Note: the PDK is modified. The flow below ran on ASAP7 with modified .lib files, in which the cells' delays, pin capacitances and power were randomly rescaled. The results are therefore not those of the original ASAP7. The other PDK files (.lef, .gds, wire RC) are unchanged.

--- config.mk ---
export PLATFORM = asap7
export DESIGN_NAME = uart_tx_arbiter
export DESIGN_NICKNAME = d
export VERILOG_FILES = /design/src/rtl/uart_tx_arbiter.sv
export SDC_FILE = /design/constraint.sdc
export NUM_CORES = 1
export LEC_CHECK = 0
export BUFFER_PORTS_ARGS = -buffer_cell BUFx4_ASAP7_75t_R
export CELL_PAD_IN_SITES_DETAIL_PLACEMENT = 1
export CELL_PAD_IN_SITES_GLOBAL_PLACEMENT = 2
export CORE_MARGIN = 3
export CORE_UTILIZATION = 36
export CORNER = WC
export CTS_BUF_LIST = BUFx16f_ASAP7_75t_R
export DETAILED_ROUTE_END_ITERATION = 8
export PLACE_DENSITY = 0.95
export SLEW_MARGIN = 20
export SYNTH_ARGS = -nofsm -noshare
export SYNTH_HDL_FRONTEND = slang
export SYNTH_SLANG_ARGS = --single-unit
export WC_NLDM_LIB_FILES = /design/modified/asap7sc7p5t_AO_RVT_SS_nldm_211120.lib /design/modified/asap7sc7p5t_INVBUF_RVT_SS_nldm_220122.lib /design/modified/asap7sc7p5t_OA_RVT_SS_nldm_211120.lib /design/modified/asap7sc7p5t_SIMPLE_RVT_SS_nldm_211120.lib /design/modified/asap7sc7p5t_SEQ_RVT_SS_nldm_220123.lib
--- constraint.sdc ---
# times in ps, capacitances in fF
create_clock -name clk -period 1770 [get_ports clk]
set_clock_uncertainty 15 [all_clocks]
set_input_delay 88.5 -clock clk [delete_from_list [all_inputs] [get_ports clk]]
set_output_delay 88.5 -clock clk [all_outputs]
set_load 5 [all_outputs]
--- src/rtl/uart_tx_arbiter.sv ---
// Round-robin arbiter sharing one uart_tx among NUM_REQ byte producers, holding off a full
// frame after every start pulse. Define UART_ARB_LOCK_EN to let a requester keep the grant.
module uart_tx_arbiter #(
    parameter int CLOCK_FREQUENCY = 27000000,
    parameter int BAUD_RATE       = 115200,
    parameter int NUM_REQ         = 4,
    parameter int FRAME_CYCLES    = 12 * (CLOCK_FREQUENCY / BAUD_RATE)
) (
    input  logic                   clk,
    input  logic                   rst_n,
    input  logic [NUM_REQ-1:0]     req_valid,
    input  logic [8*NUM_REQ-1:0]   req_data,
    output logic [NUM_REQ-1:0]     req_ready,
    input  logic [NUM_REQ-1:0]     req_lock,
    output logic                   tx_start,
    output logic [7:0]             tx_data,
    output logic                   busy,
    output logic [2:0]             grant_id
);
    localparam int IDX_W = (NUM_REQ > 1) ? $clog2(NUM_REQ) : 1;
    localparam int CNT_W = $clog2(FRAME_CYCLES);
    localparam logic [CNT_W-1:0] CNT_LOAD = CNT_W'(FRAME_CYCLES - 1);
    localparam logic [CNT_W-1:0] CNT_LAST = CNT_W'(1);

    typedef enum logic [1:0] {S_IDLE, S_LAUNCH, S_WAIT} state_t;

    state_t             state_reg;
    logic [CNT_W-1:0]   cnt_reg;
    logic [IDX_W-1:0]   ptr_reg;
    logic [IDX_W-1:0]   grant_idx_reg;
    logic [7:0]         tx_data_reg;
    logic               tx_start_reg;
    logic               busy_reg;
    logic [IDX_W-1:0]   pick_idx;
    logic               pick_found;
    logic [NUM_REQ-1:0] eligible;
    logic [7:0]         data_arr [NUM_REQ];

    genvar gi;
    generate
        for (gi = 0; gi < NUM_REQ; gi++) begin : g_unpack
            assign data_arr[gi] = req_data[8*gi +: 8];
        end
    endgenerate

`ifdef UART_ARB_LOCK_EN
    // Lock is sampled when the hold-off ends; a dropped lock is seen one IDLE cycle later.
    logic lock_hold_reg;

    always_ff @(posedge clk or negedge rst_n) begin
        if (!rst_n) begin
            lock_hold_reg <= 1'b0;
        end else if (state_reg == S_WAIT && cnt_reg <= CNT_LAST) begin
            lock_hold_reg <= req_lock[grant_idx_reg];
        end else if (state_reg == S_IDLE && (pick_found || !req_lock[grant_idx_reg])) begin
            lock_hold_reg <= 1'b0;
        end
    end

    always_comb begin
        eligible = req_valid;
        if (lock_hold_reg) begin
            eligible = '0;
            eligible[grant_idx_reg] = req_valid[grant_idx_reg];
        end
    end
`else
    logic lock_unused;
    assign lock_unused = |req_lock;
    assign eligible    = req_valid;
`endif

    // Search starts just after the last grant, so the pointer wraps naturally.
    always_comb begin
        logic [IDX_W-1:0] cand;
        pick_found = 1'b0;
        pick_idx   = '0;
        cand       = '0;
        for (int k = 1; k <= NUM_REQ; k++) begin
            cand = IDX_W'((int'(ptr_reg) + k) % NUM_REQ);
            if (!pick_found && eligible[cand]) begin
                pick_found = 1'b1;
                pick_idx   = cand;
            end
        end
    end

    always_comb begin
        req_ready = '0;
        if (state_reg == S_IDLE && pick_found) begin
            req_ready[pick_idx] = 1'b1;
        end
    end

    // Reset lands in WAIT so a frame launched just before reset can still finish on the line.
    always_ff @(posedge clk or negedge rst_n) begin
        if (!rst_n) begin
            state_reg     <= S_WAIT;
            cnt_reg       <= CNT_LOAD;
            ptr_reg       <= IDX_W'(NUM_REQ - 1);
            grant_idx_reg <= '0;
            tx_data_reg   <= 8'h00;
            tx_start_reg  <= 1'b0;
            busy_reg      <= 1'b1;
        end else begin
            tx_start_reg <= 1'b0;
            case (state_reg)
                S_IDLE: begin
                    if (pick_found) begin
                        grant_idx_reg <= pick_idx;
                        ptr_reg       <= pick_idx;
                        tx_data_reg   <= data_arr[pick_idx];
                        tx_start_reg  <= 1'b1;
                        busy_reg      <= 1'b1;
                        state_reg     <= S_LAUNCH;
                    end
                end
                S_LAUNCH: begin
                    cnt_reg   <= CNT_LOAD;
                    state_reg <= S_WAIT;
                end
                S_WAIT: begin
                    if (cnt_reg <= CNT_LAST) begin
                        busy_reg  <= 1'b0;
                        state_reg <= S_IDLE;
                    end else begin
                        cnt_reg <= cnt_reg - CNT_LAST;
                    end
                end
                default: begin
                    state_reg <= S_IDLE;
                    busy_reg  <= 1'b0;
                end
            endcase
        end
    end

    assign tx_start = tx_start_reg;
    assign tx_data  = tx_data_reg;
    assign busy     = busy_reg;
    assign grant_id = 3'(grant_idx_reg);

endmodule

--- asap7_excerpts/config.mk ---
# Some lines of asap7/config.mk
# A value set with ?= is a default, which the design's own settings replace.
export DONT_USE_CELLS          = *x1p*_ASAP7* *xp*_ASAP7*
export DONT_USE_CELLS          += SDF* ICG*
export IO_PLACER_H             ?= M4
export IO_PLACER_V             ?= M5
export MIN_ROUTING_LAYER       ?= M2
export MIN_CLK_ROUTING_LAYER   ?= M4
export MAX_ROUTING_LAYER       ?= M7
--- asap7_excerpts/tech.lef ---
# Some lines of asap7/lef/asap7_tech_1x_201209.lef
LAYER M1
  TYPE ROUTING ;
  DIRECTION VERTICAL ;
  PITCH 0.036 ;
  WIDTH 0.018 ;
END M1
LAYER M2
  TYPE ROUTING ;
  DIRECTION HORIZONTAL ;
  WIDTH 0.018 ;
  PITCH 0.045 0.036 ;
END M2
LAYER M3
  TYPE ROUTING ;
  DIRECTION VERTICAL ;
  PITCH 0.036 ;
  WIDTH 0.018 ;
END M3
LAYER M4
  TYPE ROUTING ;
  DIRECTION HORIZONTAL ;
  PITCH 0.048 ;
  WIDTH 0.024 ;
END M4
LAYER M5
  TYPE ROUTING ;
  DIRECTION VERTICAL ;
  PITCH 0.048 ;
  WIDTH 0.024 ;
END M5
LAYER M6
  TYPE ROUTING ;
  DIRECTION HORIZONTAL ;
  PITCH 0.064 ;
  WIDTH 0.032 ;
END M6
LAYER M7
  TYPE ROUTING ;
  DIRECTION VERTICAL ;
  PITCH 0.064 ;
  WIDTH 0.032 ;
  TYPE ROUTING ;
  DIRECTION VERTICAL ;
END M7
# Some lines of asap7/lef/asap7sc7p5t_28_R_1x_220121a.lef
SITE asap7sc7p5t
  CLASS CORE ;
  SIZE 0.054 BY 0.270 ;
END asap7sc7p5t
--- asap7_excerpts/setRC.tcl ---
# Some lines of asap7/setRC.tcl
# Resistance in kohm and capacitance in fF, per um of wire. Final timing uses extracted values instead.
set_layer_rc -layer M2 -resistance 4.62311E-02 -capacitance 1.84542E-01
set_layer_rc -layer M3 -resistance 3.63251E-02 -capacitance 1.53955E-01
set_layer_rc -layer M4 -resistance 2.03083E-02 -capacitance 1.89434E-01
set_layer_rc -layer M5 -resistance 1.93005E-02 -capacitance 1.71593E-01
set_layer_rc -layer M6 -resistance 1.18619E-02 -capacitance 1.76146E-01
set_layer_rc -layer M7 -resistance 1.25311E-02 -capacitance 1.47030E-01
set_wire_rc -signal -resistance 3.23151E-02 -capacitance 1.73323E-01
set_wire_rc -clock -resistance 5.13971E-02 -capacitance 1.44549E-01
--- asap7_excerpts/modified/cells.lib ---
/* Modified .lib (not the original ASAP7 values) */
/* Excerpt of the modified library that the flow read. Cells: for some kinds of gate, the type with
   the most total area after synthesis of the first run. It also covers part of the worst setup path
   after synthesis of the first run. Delay tables are given for some arcs of that path, cut to the
   rows and columns near its slews and loads. The other tables are samples, cut to their first index
   points. Units and nominal conditions, the same in each file, are given once. Everything else is
   left out. */
/* /design/modified/asap7sc7p5t_AO_RVT_SS_nldm_211120.lib (modified) */
library (asap7sc7p5t_AO_RVT_SS_nldm_211120) {
  delay_model : table_lookup;
  capacitive_load_unit (1,ff);
  leakage_power_unit : "1pW";
  time_unit : "1ps";
  voltage_unit : "1V";
  nom_voltage : 0.63;
  lu_table_template (delay_template_7x7_x1) {
    variable_1 : input_net_transition;
    variable_2 : total_output_net_capacitance;
  }
  power_lut_template (power_template_7x7_x1) {
    variable_1 : input_transition_time;
    variable_2 : total_output_net_capacitance;
  }
  cell (AO21x1_ASAP7_75t_R) {
    area : 0.08748;
    leakage_power () {
      value : 1180.72;
    }
    pin (Y) {
      direction : output;
      function : "(A1 * A2) + (B)";
      timing () {
        related_pin : "A1";
        timing_sense : positive_unate;
        timing_type : combinational;
        cell_rise (delay_template_7x7_x1) {
          index_1 ("5, 10");
          index_2 ("0.72, 1.44, 2.88");
          values ( \
            "23.5492, 28.5603, 37.7927", \
            "24.7543, 29.7684, 38.9994" \
          );
        }
      }
      internal_power () {
        related_pin : "B";
        when : "(!A1 * !A2)";
        rise_power (power_template_7x7_x1) {
          index_1 ("5, 10");
          index_2 ("0.72, 1.44");
          values ( \
            "0.0809161, 0.0835705", \
            "0.0785722, 0.0813293" \
          );
        }
      }
    }
    pin (A1) {
      direction : input;
      capacitance : 0.668858;
    }
    pin (A2) {
      direction : input;
      capacitance : 0.686728;
    }
    pin (B) {
      direction : input;
      capacitance : 0.687883;
    }
  }
}
/* /design/modified/asap7sc7p5t_INVBUF_RVT_SS_nldm_220122.lib (modified) */
library (asap7sc7p5t_INVBUF_RVT_SS_nldm_211120) {
  lu_table_template (delay_template_7x7_x1) {
    variable_1 : input_net_transition;
    variable_2 : total_output_net_capacitance;
  }
  cell (BUFx3_ASAP7_75t_R) {
    area : 0.08748;
    leakage_power () {
      value : 1782.18;
    }
    pin (Y) {
      direction : output;
      function : "A";
      timing () {
        related_pin : "A";
        timing_sense : positive_unate;
        timing_type : combinational;
        cell_rise (delay_template_7x7_x1) {
          index_1 ("5, 10, 20");
          index_2 ("1.44, 2.88, 5.76");
          values ( \
            "33.0668, 38.8426, 49.0801", \
            "35.7787, 41.5299, 51.7871", \
            "41.5289, 47.242, 57.485" \
          );
        }
      }
    }
    pin (A) {
      direction : input;
      capacitance : 0.617092;
    }
  }
  cell (INVx1_ASAP7_75t_R) {
    area : 0.04374;
    leakage_power () {
      value : 388.937;
    }
    pin (Y) {
      direction : output;
      function : "!A";
      timing () {
        related_pin : "A";
        timing_sense : negative_unate;
        timing_type : combinational;
        cell_rise (delay_template_7x7_x1) {
          index_1 ("5, 10, 20");
          index_2 ("0.72, 1.44, 2.88");
          values ( \
            "14.606, 21.4963, 35.1017", \
            "17.2071, 24.1449, 37.7659", \
            "22.3587, 29.4423, 43.0939" \
          );
        }
      }
    }
    pin (A) {
      direction : input;
      capacitance : 0.630855;
    }
  }
}
/* /design/modified/asap7sc7p5t_OA_RVT_SS_nldm_211120.lib (modified) */
library (asap7sc7p5t_OA_RVT_SS_nldm_211120) {
  lu_table_template (delay_template_7x7_x1) {
    variable_1 : input_net_transition;
    variable_2 : total_output_net_capacitance;
  }
  cell (OA21x2_ASAP7_75t_R) {
    area : 0.10206;
    leakage_power () {
      value : 1746.98;
    }
    pin (Y) {
      direction : output;
      function : "(A1 * B) + (A2 * B)";
    }
    pin (A1) {
      direction : input;
      capacitance : 0.559175;
    }
    pin (A2) {
      direction : input;
      capacitance : 0.591787;
    }
    pin (B) {
      direction : input;
      capacitance : 0.579453;
    }
  }
  cell (OAI21x1_ASAP7_75t_R) {
    area : 0.11664;
    pin (Y) {
      direction : output;
      function : "(!A1 * !A2) + (!B)";
      timing () {
        related_pin : "A2";
        timing_sense : negative_unate;
        timing_type : combinational;
        cell_rise (delay_template_7x7_x1) {
          index_1 ("20, 40");
          index_2 ("0.72, 1.44");
          values ( \
            "15.6978, 19.5532", \
            "19.1033, 23.4634" \
          );
        }
      }
    }
    pin (A1) {
      direction : input;
      capacitance : 1.12078;
    }
    pin (A2) {
      direction : input;
      capacitance : 0.95306;
    }
    pin (B) {
      direction : input;
      capacitance : 1.27264;
    }
  }
}
/* /design/modified/asap7sc7p5t_SIMPLE_RVT_SS_nldm_211120.lib (modified) */
library (asap7sc7p5t_SIMPLE_RVT_SS_nldm_211120) {
  lu_table_template (delay_template_7x7_x1) {
    variable_1 : input_net_transition;
    variable_2 : total_output_net_capacitance;
  }
  power_lut_template (power_template_7x7_x1) {
    variable_1 : input_transition_time;
    variable_2 : total_output_net_capacitance;
  }
  cell (AND2x2_ASAP7_75t_R) {
    area : 0.08748;
    leakage_power () {
      value : 2190.71;
    }
    pin (Y) {
      direction : output;
      function : "(A * B)";
      timing () {
        related_pin : "B";
        timing_sense : positive_unate;
        timing_type : combinational;
        cell_fall (delay_template_7x7_x1) {
          index_1 ("20, 40");
          index_2 ("1.44, 2.88, 5.76");
          values ( \
            "49.8887, 56.8459, 68.6538", \
            "60.5465, 67.3763, 79.0502" \
          );
        }
      }
      internal_power () {
        related_pin : "B";
        rise_power (power_template_7x7_x1) {
          index_1 ("5, 10, 20");
          index_2 ("1.44, 2.88");
          values ( \
            "0.254092, 0.265163", \
            "0.250984, 0.261322", \
            "0.244486, 0.254061" \
          );
        }
      }
    }
    pin (A) {
      direction : input;
      capacitance : 0.581745;
    }
    pin (B) {
      direction : input;
      capacitance : 0.637504;
    }
  }
  cell (AND4x2_ASAP7_75t_R) {
    area : 0.11664;
    pin (Y) {
      direction : output;
      function : "(A * B * C * D)";
      timing () {
        related_pin : "C";
        timing_sense : positive_unate;
        timing_type : combinational;
        cell_rise (delay_template_7x7_x1) {
          index_1 ("40, 80, 160");
          index_2 ("1.44, 2.88");
          values ( \
            "87.0296, 97.9807", \
            "97.9115, 109.003", \
            "115.772, 127.234" \
          );
        }
      }
      timing () {
        related_pin : "D";
        timing_sense : positive_unate;
        timing_type : combinational;
        cell_fall (delay_template_7x7_x1) {
          index_1 ("20, 40, 80, 160");
          index_2 ("1.44, 2.88");
          values ( \
            "48.0531, 54.7727", \
            "58.8858, 65.5529", \
            "75.7389, 82.7933", \
            "97.4225, 105.133" \
          );
        }
      }
    }
    pin (A) {
      direction : input;
      capacitance : 0.717493;
    }
    pin (B) {
      direction : input;
      capacitance : 0.663188;
    }
    pin (C) {
      direction : input;
      capacitance : 0.658471;
    }
    pin (D) {
      direction : input;
      capacitance : 0.681446;
    }
  }
  cell (AND5x2_ASAP7_75t_R) {
    area : 0.2916;
    pin (Y) {
      direction : output;
      function : "(A * B * C * D * E)";
      timing () {
        related_pin : "E";
        timing_sense : positive_unate;
        timing_type : combinational;
        cell_rise (delay_template_7x7_x1) {
          index_1 ("40, 80");
          index_2 ("5.76, 11.52");
          values ( \
            "120.228, 150.788", \
            "129.369, 160.117" \
          );
        }
      }
    }
    pin (A) {
      direction : input;
      capacitance : 1.21006;
    }
    pin (B) {
      direction : input;
      capacitance : 1.15063;
    }
    pin (C) {
      direction : input;
      capacitance : 1.18601;
    }
    pin (D) {
      direction : input;
      capacitance : 1.14658;
    }
    pin (E) {
      direction : input;
      capacitance : 1.12849;
    }
  }
  cell (NAND2x1_ASAP7_75t_R) {
    area : 0.08748;
    leakage_power () {
      value : 907.711;
    }
    pin (Y) {
      direction : output;
      function : "(!A) + (!B)";
      timing () {
        related_pin : "A";
        timing_sense : negative_unate;
        timing_type : combinational;
        cell_rise (delay_template_7x7_x1) {
          index_1 ("5, 10");
          index_2 ("0.72, 1.44");
          values ( \
            "15.3981, 20.2807", \
            "17.0895, 22.0139" \
          );
        }
      }
    }
    pin (A) {
      direction : input;
      capacitance : 1.01739;
    }
    pin (B) {
      direction : input;
      capacitance : 1.01689;
    }
  }
  cell (NOR2x1_ASAP7_75t_R) {
    area : 0.08748;
    leakage_power () {
      value : 1149.65;
    }
    pin (Y) {
      direction : output;
      function : "(!A * !B)";
    }
    pin (A) {
      direction : input;
      capacitance : 1.32569;
    }
    pin (B) {
      direction : input;
      capacitance : 1.34747;
    }
  }
  cell (NOR3x2_ASAP7_75t_R) {
    area : 0.2916;
    pin (Y) {
      direction : output;
      function : "(!A * !B * !C)";
      timing () {
        related_pin : "C";
        timing_sense : negative_unate;
        timing_type : combinational;
        cell_fall (delay_template_7x7_x1) {
          index_1 ("40, 80");
          index_2 ("2.88, 5.76");
          values ( \
            "35.786, 44.0268", \
            "49.5315, 59.7874" \
          );
        }
      }
    }
    pin (A) {
      direction : input;
      capacitance : 3.52985;
    }
    pin (B) {
      direction : input;
      capacitance : 3.43587;
    }
    pin (C) {
      direction : input;
      capacitance : 3.1587;
    }
  }
  cell (OR2x2_ASAP7_75t_R) {
    area : 0.08748;
    leakage_power () {
      value : 1049.92;
    }
    pin (Y) {
      direction : output;
      function : "(A) + (B)";
      timing () {
        related_pin : "A";
        timing_sense : positive_unate;
        timing_type : combinational;
        cell_rise (delay_template_7x7_x1) {
          index_1 ("5, 10, 20");
          index_2 ("1.44, 2.88");
          values ( \
            "21.9989, 26.4737", \
            "23.5869, 28.0575", \
            "26.5959, 31.0549" \
          );
        }
      }
    }
    pin (A) {
      direction : input;
      capacitance : 0.652787;
    }
    pin (B) {
      direction : input;
      capacitance : 0.671813;
    }
  }
  cell (TIEHIx1_ASAP7_75t_R) {
    area : 0.04374;
    leakage_power () {
      value : 0.575545;
    }
    pin (H) {
      direction : output;
      function : "1";
    }
  }
  cell (XOR2x2_ASAP7_75t_R) {
    area : 0.16038;
    leakage_power () {
      value : 2040.75;
    }
    pin (Y) {
      direction : output;
      function : "(A * !B) + (!A * B)";
      timing () {
        related_pin : "A";
        timing_sense : positive_unate;
        timing_type : combinational;
        when : "!B";
        cell_rise (delay_template_7x7_x1) {
          index_1 ("5, 10");
          index_2 ("1.44, 2.88, 5.76");
          values ( \
            "33.0445, 39.1523, 49.6759", \
            "34.5016, 40.5963, 51.1125" \
          );
        }
      }
    }
    pin (A) {
      direction : input;
      capacitance : 0.915035;
    }
    pin (B) {
      direction : input;
      capacitance : 0.973248;
    }
  }
}
/* /design/modified/asap7sc7p5t_SEQ_RVT_SS_nldm_220123.lib (modified) */
library (asap7sc7p5t_SEQ_RVT_SS_nldm_220123) {
  lu_table_template (delay_template_7x7) {
    variable_1 : input_net_transition;
    variable_2 : total_output_net_capacitance;
  }
  power_lut_template (passive_power_template_7x1) {
    variable_1 : input_transition_time;
  }
  cell (DFFASRHQNx1_ASAP7_75t_R) {
    area : 0.37908;
    leakage_power () {
      value : 1842.02;
    }
    pin (QN) {
      direction : output;
      function : "IQN";
      timing () {
        related_pin : "CLK";
        timing_sense : non_unate;
        timing_type : rising_edge;
        cell_rise (delay_template_7x7) {
          index_1 ("5, 10");
          index_2 ("2.88, 5.76");
          values ( \
            "149.418, 183.782", \
            "152.271, 186.634" \
          );
        }
      }
    }
    pin (CLK) {
      direction : input;
      capacitance : 0.429642;
      internal_power () {
        when : "(!D * !RESETN * !SETN * !QN)";
        rise_power (passive_power_template_7x1) {
          index_1 ("5, 10");
          values ( \
            "0.203777, 0.202268" \
          );
        }
      }
    }
    pin (D) {
      direction : input;
      capacitance : 0.522533;
    }
    pin (RESETN) {
      direction : input;
      capacitance : 0.696985;
    }
    pin (SETN) {
      direction : input;
      capacitance : 1.01615;
    }
    ff (IQN,IQNN) {
      clear : "!SETN";
      clocked_on : "CLK";
      next_state : "!D";
      preset : "!RESETN";
    }
  }
}
Results with the modified .lib:
* Word-level counts from Yosys, hierarchy flattened
Cells that the tools add are included.
** Word-level totals
- Flip-flop bits (word level) :: 28
- Bits of input ports :: 42
- Output and inout port bits :: 17
- Logic and storage cells :: 73
** Operators by class
- Add/sub/neg operators :: 5
- $lt $le $gt $ge :: 8
- Equality and inequality tests :: 5
- Multiplexer cells :: 32
- Bitwise operators :: 2
- Reduce and logical (&&, ||, !) cells :: 14
** Operator list (count)
- $pmux 12 s2 :: 1
- $bmux 8 s2 :: 1
- $mux 8 :: 2
- $lt 2x3->1 const B :: 5
- $mux 1 :: 13
- $le 12x1->1 const B :: 1
- $mux 12 :: 1
- $mux 2 :: 6
- $sub 12x1->12 const B :: 1
- $bmux 1 s2 :: 4
- $ne 2x2->1 const B :: 3
- $pmux 2 s3 :: 1
- $reduce_and 2->1 :: 3
- $logic_and 1x1->1 :: 5
- $add 2x1->2 const B :: 2
- $add 2x2->2 const B :: 2
- $mux 4 :: 1
- $ge 3x3->1 const B :: 1
- $logic_not 1->1 :: 3
- $not 2->3 :: 1
- $pmux 1 s3 :: 1
- $reduce_and 3->1 :: 1
- $demux 1 s2 :: 1
- $eq 2x1->1 const B :: 1
- 5 further kinds :: 5

* Logic depth before layout (Yosys ltp)
Gate-level depths: netlist of the first run.
- Word-level depth :: 18
- Gate-level depth with buffers :: 9
- Mapped depth without buffers :: 6

* Least setup slack after synthesis of the first run
No wires, ideal clock.
- Path type :: register to register
- From :: register cnt_reg[8]
- To :: register cnt_reg[11]
- Library setup time :: 59.8 ps
- Data arrival time :: 584.8 ps
- Data required time :: 1695.2 ps
- Path slack :: 1110.4 ps
- Stages on the path, launching flop included :: 7
- Path buffers :: 0
- Clock period less this slack :: 659.6 ps
- Path through :: DFFASRHQNx1 AND4x2 AND5x2 NOR3x2 AND4x2 AND2x2 OAI21x1
** On the way
- Word-level cells in the longest chain between the ends :: 3
- Elaborated cells between the ends (all ways) :: 6
- Classes of those cells :: add/sub (1); order compare (1); eq/ne (1); mux (2); reduce/logical (1)
** Ends and longest elaborated chain
- start, declared :: line 28 : logic [CNT_W-1:0] cnt_reg;
- start signal, assigned :: line 127 : cnt_reg <= cnt_reg - CNT_LAST;
- $sub 12x1->12 / $le 12x1->1 (equally long branches) :: line 127, 123
- $mux 12 / $ne 2x2->1 (equally long branches)
- $pmux 12 s2 / $reduce_and 2->1 (equally long branches)
Parallel ways exist; a longest one is shown, timed or not. The select of a mux whose other input is x is not followed.
A chain may end at the register's enable or synchronous reset.

* Final worst setup path of the first run
- From :: register state_reg[1]
- To :: output port req_ready[1]
** On the way
- Word-level cells in the longest chain between the ends :: 3
** Ends and longest elaborated chain
- start, declared :: line 27 : state_t state_reg;
- start signal, assigned :: line 98 : state_reg <= S_WAIT;
- start signal, assigned :: line 115 : state_reg <= S_LAUNCH;
- start signal, assigned :: line 120 : state_reg <= S_WAIT;
- $logic_not 2->1 :: line 90 : if (state_reg == S_IDLE && pick_found) begin
- $logic_and 1x1->1 :: line 90
- $mux 4 :: line 90
- end, declared :: line 13 : output logic [NUM_REQ-1:0] req_ready,
Every way passes these cells.

* The excerpt's cells in the synthesized netlist of the first run
** Instances and area
- DFFASRHQNx1 :: count 28, area of all instances 10.614 µm²
- AND2x2 :: count 25, area of all instances 2.187 µm²
- AO21x1 :: count 14, area of all instances 1.225 µm²
- NAND2x1 :: count 11, area of all instances 0.962 µm²
- INVx1 :: count 20, area of all instances 0.875 µm²
- OA21x2 :: count 8, area of all instances 0.816 µm²
- XOR2x2 :: count 4, area of all instances 0.642 µm²
- BUFx3 :: count 5, area of all instances 0.437 µm²
- OR2x2 :: count 5, area of all instances 0.437 µm²
- AND4x2 :: count 3, area of all instances 0.350 µm²
- NOR2x1 :: count 4, area of all instances 0.350 µm²
- AND5x2 :: count 1, area of all instances 0.292 µm²
- NOR3x2 :: count 1, area of all instances 0.292 µm²
- OAI21x1 :: count 2, area of all instances 0.233 µm²
- TIEHIx1 :: count 1, area of all instances 0.044 µm²
- types not in the excerpt (18) :: count 43, area of all instances 4.870 µm²
- total :: count 175, area of all instances 24.626 µm²

* Slew, load and delay along the worst setup path after synthesis of the first run
No wires, ideal clock.
** Launch
- Path type :: register to register
- Clock arrival at the launching flip-flop :: 0.0 ps
** Arcs
- DFFASRHQNx1 :: pins CLK to QN, edge in and out rise to rise, input slew 0.0 ps, load capacitance 4.46 fF, cell delay 165.4 ps, output arrival 165.4 ps
- AND4x2 :: pins C to Y, edge in and out rise to rise, input slew 128.3 ps, load capacitance 2.21 fF, cell delay 114.8 ps, output arrival 280.2 ps
- AND5x2 :: pins E to Y, edge in and out rise to rise, input slew 50.4 ps, load capacitance 3.67 fF, cell delay 111.5 ps, output arrival 391.6 ps
- NOR3x2 :: pins C to Y, edge in and out rise to fall, input slew 64.1 ps, load capacitance 5.27 fF, cell delay 51.9 ps, output arrival 443.6 ps
- AND4x2 :: pins D to Y, edge in and out fall to fall, input slew 58.4 ps, load capacitance 1.98 fF, cell delay 69.2 ps, output arrival 512.8 ps
- AND2x2 :: pins B to Y, edge in and out fall to fall, input slew 29.8 ps, load capacitance 1.64 fF, cell delay 56.1 ps, output arrival 568.9 ps
- OAI21x1 :: pins A2 to Y, edge in and out fall to rise, input slew 27.6 ps, load capacitance 0.52 fF, cell delay 15.9 ps, output arrival 584.8 ps
** End of the path
- Data arrival time :: 584.8 ps
- Data required time :: 1695.2 ps
- Path slack :: 1110.4 ps

Results with the modified .lib:
==> results.json, run 1 <==
{
  "ios": 59,
  "io_buffers": 53,
  "ys_seq_area_frac": 0.431,
  "p_seq_frac": 0.260,
  "diodes": 0,
  "gp_congestion": 0.519,
  "grt_pass1_vias": 1826,
  "nets": 293,
  "wl_m2_um": 204,
  "max_cap_violations": 0,
  "dp_slack_ps": 987,
  "finalSetupViolations": 0,
  "final_util": 0.517,
  "power.switching_mw": 0.0372,
  "yosysTopAreaCellShare": 0.431,
  "h-tree-depth": 1,
  "total_power_mw": 0.0969,
  "drive_gt1_frac": 0.440,
  "synthArstFlopShare": 1.00,
  "drt_iter0_drc": 37,
  "vias": 1878,
  "wl_m4_um": 51,
  "ir_drop_v": 0.000897,
  "holdBufCountCts": 0,
  "required_ps": 1667,
  "rows": 29,
  "power_density_nw_per_um2": 2920,
  "yosysWarnings": 1,
  "grt_setup_unrepaired": "no",
  "clk_pin_slew_ps": 27,
  "post-cts-setup-buffers": 0,
  "combinationalPowerShare": 0.579,
  "slowest_delay_ps": 226,
  "dp_hpwl_um": 530,
  "arrival_ps": 775,
  "end_kind": "output port",
  "ctsResizeCount": 0,
  "finalHoldViolations": 0,
  "fmax_mhz": 1140,
  "grt_pass1_wl_um": 990,
  "grt_usage": 0.0379,
  "startpoint_type": "flop",
  "die-area_um2": 204,
  "cts_buffer_depth": 2,
  "clkPwrFrac": 0.161,
  "cts_sinks": 28,
  "ys_top_cells_by_area": "DFFASRHQNx1, AND2x2, AO21x1",
  "clk_latency_ps": 83,
  "drc": 0,
  "hold_ws_ps": 10.1,
  "p_sw_frac": 0.384,
  "ant_nets": 0,
  "p_int_mw": 0.0594,
  "ys_types": 33,
  "start_util": 0.383,
  "die_x_um": 14.3,
  "avgViaCountPerCell": 6.10,
  "wl_per_cell_um": 2.09,
  "cts_made_buffers": 3,
  "wl_um": 643,
  "synthFlopType": "DFFASRHQNx1",
  "slew_headroom": 0.301,
  "die_h_um": 14.3,
  "criticalPathCategory": "flop to output port",
  "netlist_instances": 175,
  "yosysMostFrequentCell": "DFFASRHQNx1",
  "m3WireLength_um": 287,
  "critPathSlowestCell": "DFFASRHQNx1",
  "worst_slack_ps": 892,
  "finalMaxSlewViolations": 0,
  "global_route.overflow_total": 0,
  "cts_root_buffer": "BUFx16f",
  "synth_commonest_cells": "DFFASRHQNx1, AND2x2, INVx1",
  "core_region_area_um2": 64.3,
  "syn_area_per_cell_um2": 0.141,
  "grt_max_degree": 29,
  "cts_tree": "built",
  "period_minus_slack_ps": 878,
  "cp_cell_sequence": "NAND3x1 > NOR2x1 > AND2x2 > BUFx4",
  "tightestPinTransition_ps": 224,
  "hold_class": "input port to async pin",
  "yosys.area.top_type": "DFFASRHQNx1",
  "syn_to_final_growth_pct": 34.9,
  "first_pass_iters": 3,
  "fin_setup_tns_ps": 0,
  "netlist_area_um2": 24.6,
  "outcome": "complete, no violations",
  "ys_ff_latch": 28,
  "period_share": 0.496,
  "power.leakage_nw": 245,
  "largest_register_ff_count": 12,
  "fillers": 475,
  "critPathMaxFanout": 15
}
[cell type report]
| type | instances | area, um2 | area share |
|---|---|---|---|
| multi-input combinational | 115 | 12.3 | 0.369 |
| tap | 58 | 1.69 | 0.0509 |
| tie | 29 | 1.27 | 0.0382 |
| sequential | 28 | 10.6 | 0.320 |
| clock buffer | 3 | 0.962 | 0.0290 |
| inverter | 21 | 0.933 | 0.0281 |
| clock inverter | 1 | 0.0729 | 0.00219 |
| timing repair buffer | 53 | 5.41 | 0.163 |
[power by group through the flow]
stage / clock network [mW] / registers [mW] / logic, mW
after floorplan: 0 / 0.0242 / 0.0460
after global placement: 0 / 0.0255 / 0.0562
after detailed placement: 0 / 0.0256 / 0.0567
after CTS: 0.0158 / 0.0253 / 0.0569
after global routing: 0.0163 / 0.0257 / 0.0589
final: 0.0156 / 0.0252 / 0.0561
[cell usage in the layout, fill, tap and decap left out]
cell / Yosys / final
DFFASRHQNx1: 28 / 28
TIEHIx1: 1 / 28
AO21x2: 1 / 1
NAND2x1: 11 / 11
AOI221x1: 1 / 1
AND3x1: 10 / 10
INVx2: 1 / 1
AOI211x1: 1 / 1
BUFx4: 0 / 53
AO21x1: 14 / 14
OAI21x1: 2 / 2
AND5x2: 1 / 1
OA222x2: 1 / 1
AND4x1: 2 / 2
AND2x2: 25 / 25
AO221x1: 8 / 8
AOI21x1: 3 / 3
AND4x2: 3 / 3
OR4x1: 1 / 1
NAND3x1: 2 / 2
OA21x2: 8 / 8
OR3x1: 3 / 3
XNOR2x2: 1 / 1
INVx3: 0 / 1
OR2x2: 5 / 5
BUFx16f: 0 / 3
OA211x2: 1 / 1
NOR3x1: 1 / 1
NOR2x1: 4 / 4
INVx1: 20 / 20
NOR3x2: 1 / 1
TIELOx1: 1 / 1
AND3x2: 1 / 1
XOR2x2: 4 / 4
[cells by family (layout without fill, tap and decap cells)]
kind of cell	after synthesis	after routing	synth area share
AO/OA/AOI/OAI	40	40	0.185
XOR/XNOR	5	5	0.0326
buffers and inverters	30	78	0.0675
flip-flops	28	28	0.431
other	2	29	0.00355
AND/OR/NAND/NOR	70	70	0.280
[path summary, 6_finish.rpt]
check | start | end | slack, ps | depth (start not counted)
min reg2reg | cnt_reg[11] | cnt_reg[11] | 109 | 1
max in group asynchronous | rst_n | cnt_reg[0] | 1605 | 1
min | rst_n | tx_data[0] | 10 | 1
max | state_reg[1] | req_ready[1] | 892 | 4
min in group clk | req_data[24] | tx_data[0] | 71 | 3
max reg2reg | cnt_reg[8] | cnt_reg[11] | 1072 | 6
[per-layer routing]
layer | global-route usage | up-vias | share of wire
M2 | 0.0667 | 1016 | 0.32
M1 | - | 708 | -
M4 | 0.0136 | 62 | 0.079
M7 | 0 | - | 0
M3 | 0.0710 | 92 | 0.45
M5 | 0.0362 | 0 | 0.16
M6 | 0 | 0 | 0
[per-stage QoR]
step	instances	cell area, um2
after floorplan	202	25.8
after global placement	304	32.2
after detailed placement	304	32.2
after CTS	308	33.2
after global routing	308	33.2
final	308	33.2
[critical path: cells and delay by family, from the launching register on]
family	cells	cell delay (ps)
buffers and inverters	1	79
flip-flops	1	226
AND/OR/NAND/NOR	3	382
(Power assumes the default switching activity.)
==> run 2, diff against run 1 <==
Settings changed: CORE_UTILIZATION 36 to 33, PLACE_DENSITY 0.95 to 0.91.
Clock period 1770 ps to 860 ps, I/O delays scaled along.
Results with the modified .lib:
==> results.json, run 2 (synthesized netlist as in run 1, its figures left out) <==
{
  "outcome": "complete, but fails checks",
  "violations": "hold timing",
  "drc": 0,
  "cts_tree": "built",
  "drt_iter0_drc": 62,
  "finalMaxSlewViolations": 0,
  "nets": 295,
  "dp_slack_ps": 167,
  "wl_per_cell_um": 1.98,
  "wl_um": 622,
  "wl_m2_um": 194,
  "clk_latency_ps": 82,
  "fillers": 478,
  "worst_slack_ps": 126,
  "die_x_um": 14.6,
  "diodes": 0,
  "ir_drop_v": 0.00139,
  "grt_pass1_vias": 1854,
  "multi_input_area_um2": 12.3,
  "cp_cell_sequence": "NAND2x1 > OA222x2 > AND3x2 > AND2x2 > BUFx4",
  "grt_max_degree": 29,
  "grt_pass1_wl_um": 935,
  "power_density_nw_per_um2": 5950,
  "wl_m4_um": 49,
  "arrival_ps": 676,
  "slew_headroom": 0.320,
  "die_h_um": 14.6,
  "start_util": 0.343,
  "critical_path.n_buffers_inverters": 1,
  "reg2reg_slack_ps": 166,
  "fmax_mhz": 1360,
  "hold_class": "input port to async pin",
  "timing.rr.start": "cnt_reg[8]",
  "h-tree-depth": 1,
  "end_kind": "output port",
  "required_ps": 802,
  "finalHoldViolations": 1,
  "gp_congestion": 0.526,
  "cts_root_buffer": "BUFx16f",
  "dp_hpwl_um": 516,
  "core_region_area_um2": 71.9,
  "slowest_delay_ps": 192,
  "post-cts-setup-buffers": 0,
  "cts_made_buffers": 3,
  "grt_setup_unrepaired": "no",
  "drive_gt1_frac": 0.444,
  "ctsResizeCount": 0,
  "criticalPathCategory": "flop to output port",
  "critPathSlowestCell": "DFFASRHQNx1",
  "power.leakage_nw": 246,
  "period_minus_slack_ps": 734,
  "cts_buffer_depth": 2,
  "ios": 59,
  "clk_pin_slew_ps": 26,
  "vias": 1832,
  "io_buffers": 53,
  "avgViaCountPerCell": 5.83,
  "global_route.overflow_total": 0,
  "critPathMaxFanout": 16,
  "layout_commonest_cell": "BUFx4",
  "cp_top_family": "simple AND/OR/NAND/NOR gates",
  "die-area_um2": 214,
  "m3WireLength_um": 258,
  "worstReg2RegEnd": "cnt_reg[11]",
  "largest_register_ff_count": 12,
  "regArea_um2": 10.6,
  "reg2reg_depth": 6,
  "period_share": 0.853,
  "rows": 31,
  "cts_sinks": 28,
  "ant_nets": 0,
  "max_cap_violations": 0,
  "holdBufCountCts": 1,
  "fin_setup_tns_ps": 0,
  "finalSetupViolations": 0,
  "syn_to_final_growth_pct": 35.9,
  "tightestPinTransition_ps": 217,
  "hold_ws_ps": -0.547,
  "startpoint_type": "flop",
  "first_pass_iters": 2,
  "grt_usage": 0.0345,
  "final_cell_mix": "BUFx4, DFFASRHQNx1, TIEHIx1"
}
run 2: changes by cell type in the layout (fill, tap and decap cells not counted):
cell   previous run  this run
BUFx2             0         2
run 2: metal layers:
layer / global-route usage / up-vias
M1: - / 712
M2: 0.0625 / 953
M3: 0.0612 / 99
M4: 0.0105 / 64
M5: 0.0377 / 2
M6: 0 / 2
M7: 0 / -
run 2: worst reg2reg max path: stages, from the launching register on:
cell and delay (ps):
DFFASRHQNx1 186, AND4x2 120, AND5x2 114, NOR3x2 56
AND4x2 83, AND2x2 59, OAI21x1 17
run 2: metrics by stage:
stage               utilization  instances  area (um2)  power (mW)
global placement          0.450        309        32.4       0.168
CTS                       0.466        314        33.5       0.201
finish                    0.466        314        33.5       0.199
detailed placement        0.450        309        32.4       0.169
global route              0.466        314        33.5       0.207
floorplan                     -        202        25.8       0.144
run 2: how the worst max path moves through the flow:
| stage | start | end | slack, ps | cells past startpoint |
|---|---|---|---|---|
| after detailed placement | cnt_reg[8] | cnt_reg[11] | 167 | 6 |
| after global routing | ptr_reg[0] | req_ready[2] | 99 | 5 |
| after global placement | cnt_reg[8] | cnt_reg[11] | 170 | 6 |
| after CTS | ptr_reg[0] | req_ready[2] | 122 | 5 |
| after floorplan | cnt_reg[8] | cnt_reg[11] | 200 | 6 |
| final | ptr_reg[0] | req_ready[3] | 126 | 5 |
run 2: power breakdown:
group	total [mW]	switching (mW)	internal [mW]
clock	0.0319	0.0108	0.0211
sequential	0.0517	0.00961	0.0421
combinational	0.115	0.0557	0.0595
run 2: layout make-up:
cell class,count,share of cell area
Multi-Input combinational cell,115,0.366
Sequential cell,28,0.317
Timing Repair Buffer,55,0.166
Tap cell,62,0.0540
Tie cell,29,0.0379
Clock buffer,3,0.0287
Inverter,21,0.0279
Clock inverter,1,0.00218
==> run 3, diff against run 2 <==
Settings changed: ABC_AREA set to 1, CORE_UTILIZATION 33 to 35, PLACE_DENSITY 0.91 to 0.92.
Results with the modified .lib:
==> results.json, run 3 <==
{
  "clk_latency_ps": 84,
  "first_pass_iters": 4,
  "arrival_ps": 774,
  "critPathMaxFanout": 19,
  "vias": 2615,
  "syn_to_final_growth_pct": 23.0,
  "reg2reg_depth": 10,
  "reg2reg_slack_ps": 65,
  "global_route.overflow_total": 0,
  "rows": 36,
  "finalMaxSlewViolations": 0,
  "hold_class": "input port to async pin",
  "synthArstFlopShare": 1.00,
  "avgViaCountPerCell": 5.84,
  "grt_max_degree": 29,
  "finalNonFillerCells": 448,
  "netlist_instances": 296,
  "grt_pass1_vias": 2588,
  "syn_area_per_cell_um2": 0.121,
  "fmax_mhz": 1200,
  "synthFlopType": "DFFASRHQNx1",
  "worst_slack_ps": 28.2,
  "slew_headroom": 0.375,
  "ys_top_cells_by_area": "DFFASRHQNx1, OAI21x1, INVx1",
  "startpoint": "ptr_reg[0]",
  "largest_register_ff_count": 12,
  "fin_setup_tns_ps": 0,
  "finalHoldViolations": 0,
  "core_region_area_um2": 97.6,
  "start_util": 0.367,
  "clk_pin_slew_ps": 28,
  "cts_root_buffer": "BUFx16f",
  "ant_nets": 0,
  "wl_um": 817,
  "cts_buffer_depth": 2,
  "ios": 59,
  "yosys.area.top_type": "DFFASRHQNx1",
  "finalSetupViolations": 0,
  "drt_iter0_drc": 33,
  "synth_commonest_cells": "INVx1, OAI21x1, DFFASRHQNx1, NOR2x1, NAND2x1",
  "nets": 419,
  "wl_per_cell_um": 1.82,
  "numPlacedInstances": 440,
  "drc": 0,
  "startpoint_type": "flop",
  "crit_end": "req_ready[3]",
  "timing.rr.start": "ptr_reg[0]",
  "yosysMostFrequentCell": "INVx1",
  "grt_usage": 0.0379,
  "final_cell_mix": "INVx1, BUFx4, OAI21x1",
  "drive_gt1_frac": 0.250,
  "ir_drop_v": 0.00239,
  "criticalPathCategory": "flop to output port",
  "die-area_um2": 260,
  "cts_made_buffers": 3,
  "worstReg2RegEnd": "tx_data[0]",
  "die_h_um": 16.1,
  "final_util": 0.451,
  "period_share": 0.967,
  "netlist_area_um2": 35.8,
  "io_buffers": 53,
  "power_density_nw_per_um2": 8140,
  "ys_types": 32,
  "die_x_um": 16.1,
  "ctsResizeCount": 0,
  "gp_congestion": 0.527,
  "tightestPinTransition_ps": 200,
  "layout_commonest_cell": "INVx1",
  "outcome": "complete, no violations",
  "yosysWarnings": 1,
  "power.leakage_nw": 283,
  "dp_hpwl_um": 678,
  "ys_ff_latch": 28,
  "diodes": 0,
  "ys_seq_area_frac": 0.296,
  "period_minus_slack_ps": 832,
  "end_kind": "output port",
  "max_cap_violations": 0,
  "required_ps": 802,
  "yosysTopAreaCellShare": 0.296,
  "cts_sinks": 28,
  "cts_tree": "built",
  "h-tree-depth": 1,
  "grt_pass1_wl_mm": 1.29,
  "grt_setup_unrepaired": "no",
  "dp_slack_ps": 56.0,
  "total_power_mw": 0.359
}
[run 3: cell count changes after synthesis, sizes merged, moves of 3 or more]
| cell | before | now |
|---|---|---|
| AND4 | 5 | 0 |
| NAND2 | 11 | 29 |
| NOR2 | 4 | 29 |
| OR3 | 3 | 7 |
| AND3 | 11 | 1 |
| AND2 | 25 | 1 |
| NAND3 | 2 | 10 |
| BUF | 9 | 14 |
| AO21 | 15 | 9 |
| OA211 | 1 | 4 |
| AOI21 | 3 | 24 |
| AO221 | 8 | 1 |
| OAI21 | 2 | 45 |
| INV | 21 | 71 |
[run 3: cell families after synthesis]
family	Yosys count	share of synthesized area
DFF	28	0.296
other	2	0.00244
AOI/OAI and AO/OA	91	0.289
xor gates and xnor gates	6	0.0269
buffers and inverters	85	0.154
and+or+nand+nor	84	0.231
[run 3: area by class of cell]
class                   instances  area [um2]
clock buffers                   3       0.962
clock inverters                 1      0.0729
fillers                       696        53.6
inverters                      71        3.16
multi-input cells             181        19.6
flip-flops and latches         28        10.6
well taps                      72        2.10
tie cells                      29        1.27
repair buffers                 63        6.28
[run 3: what timing repair did]
action	in CTS	in global routing
hold buffers	1	0
setup buffers	3	0
endpoints found under the setup margin	1	0
endpoints found under the hold margin	15	0
[run 3: worst max-delay path: stages, from the launching register on]
cell and delay, ps:
DFFASRHQNx1 142, BUFx6f 91, INVx2 79, OAI21x1 37
NAND2x1 31, OA211x2 63, INVx4 70, AOI21x1 42
OA211x2 52, BUFx4 74
[run 3: worst min-delay path by stage]
stage / from / to / slack, ps
4_1_cts: rst_n / cnt_reg[8] / 8
2_1_floorplan: rst_n / busy / -38
3_3_place_gp: rst_n / cnt_reg[8] / 69
6_report: rst_n / cnt_reg[8] / 2
3_5_place_dp: rst_n / cnt_reg[3] / 70
5_1_grt: rst_n / cnt_reg[8] / 7
[run 3: metal layers]
metal	up-vias	global-route usage	share of wire	wire length [um]
M1	1053	-	-	-
M2	1401	0.0718	0.35	286
M3	101	0.0755	0.47	387
M4	58	0.0107	0.064	52
M5	2	0.0269	0.11	91
M6	0	0	0	0
M7	-	0	0	0
[run 3: through the flow]
step	cell area [um2]	hold WS, ps
final	44.1	2.18
after global routing	44.1	7.22
after CTS	44.1	7.84
after detailed placement	42.7	70.1
after global placement	42.7	69.1
after floorplan	37.0	-38.0
[run 3: where the power goes]
group | switching (mW) | leakage (nW) | internal, mW
clock | 0.0116 | 13.9 | 0.0211
sequential | 0.00790 | 31.6 | 0.0463
combinational | 0.158 | 238 | 0.114
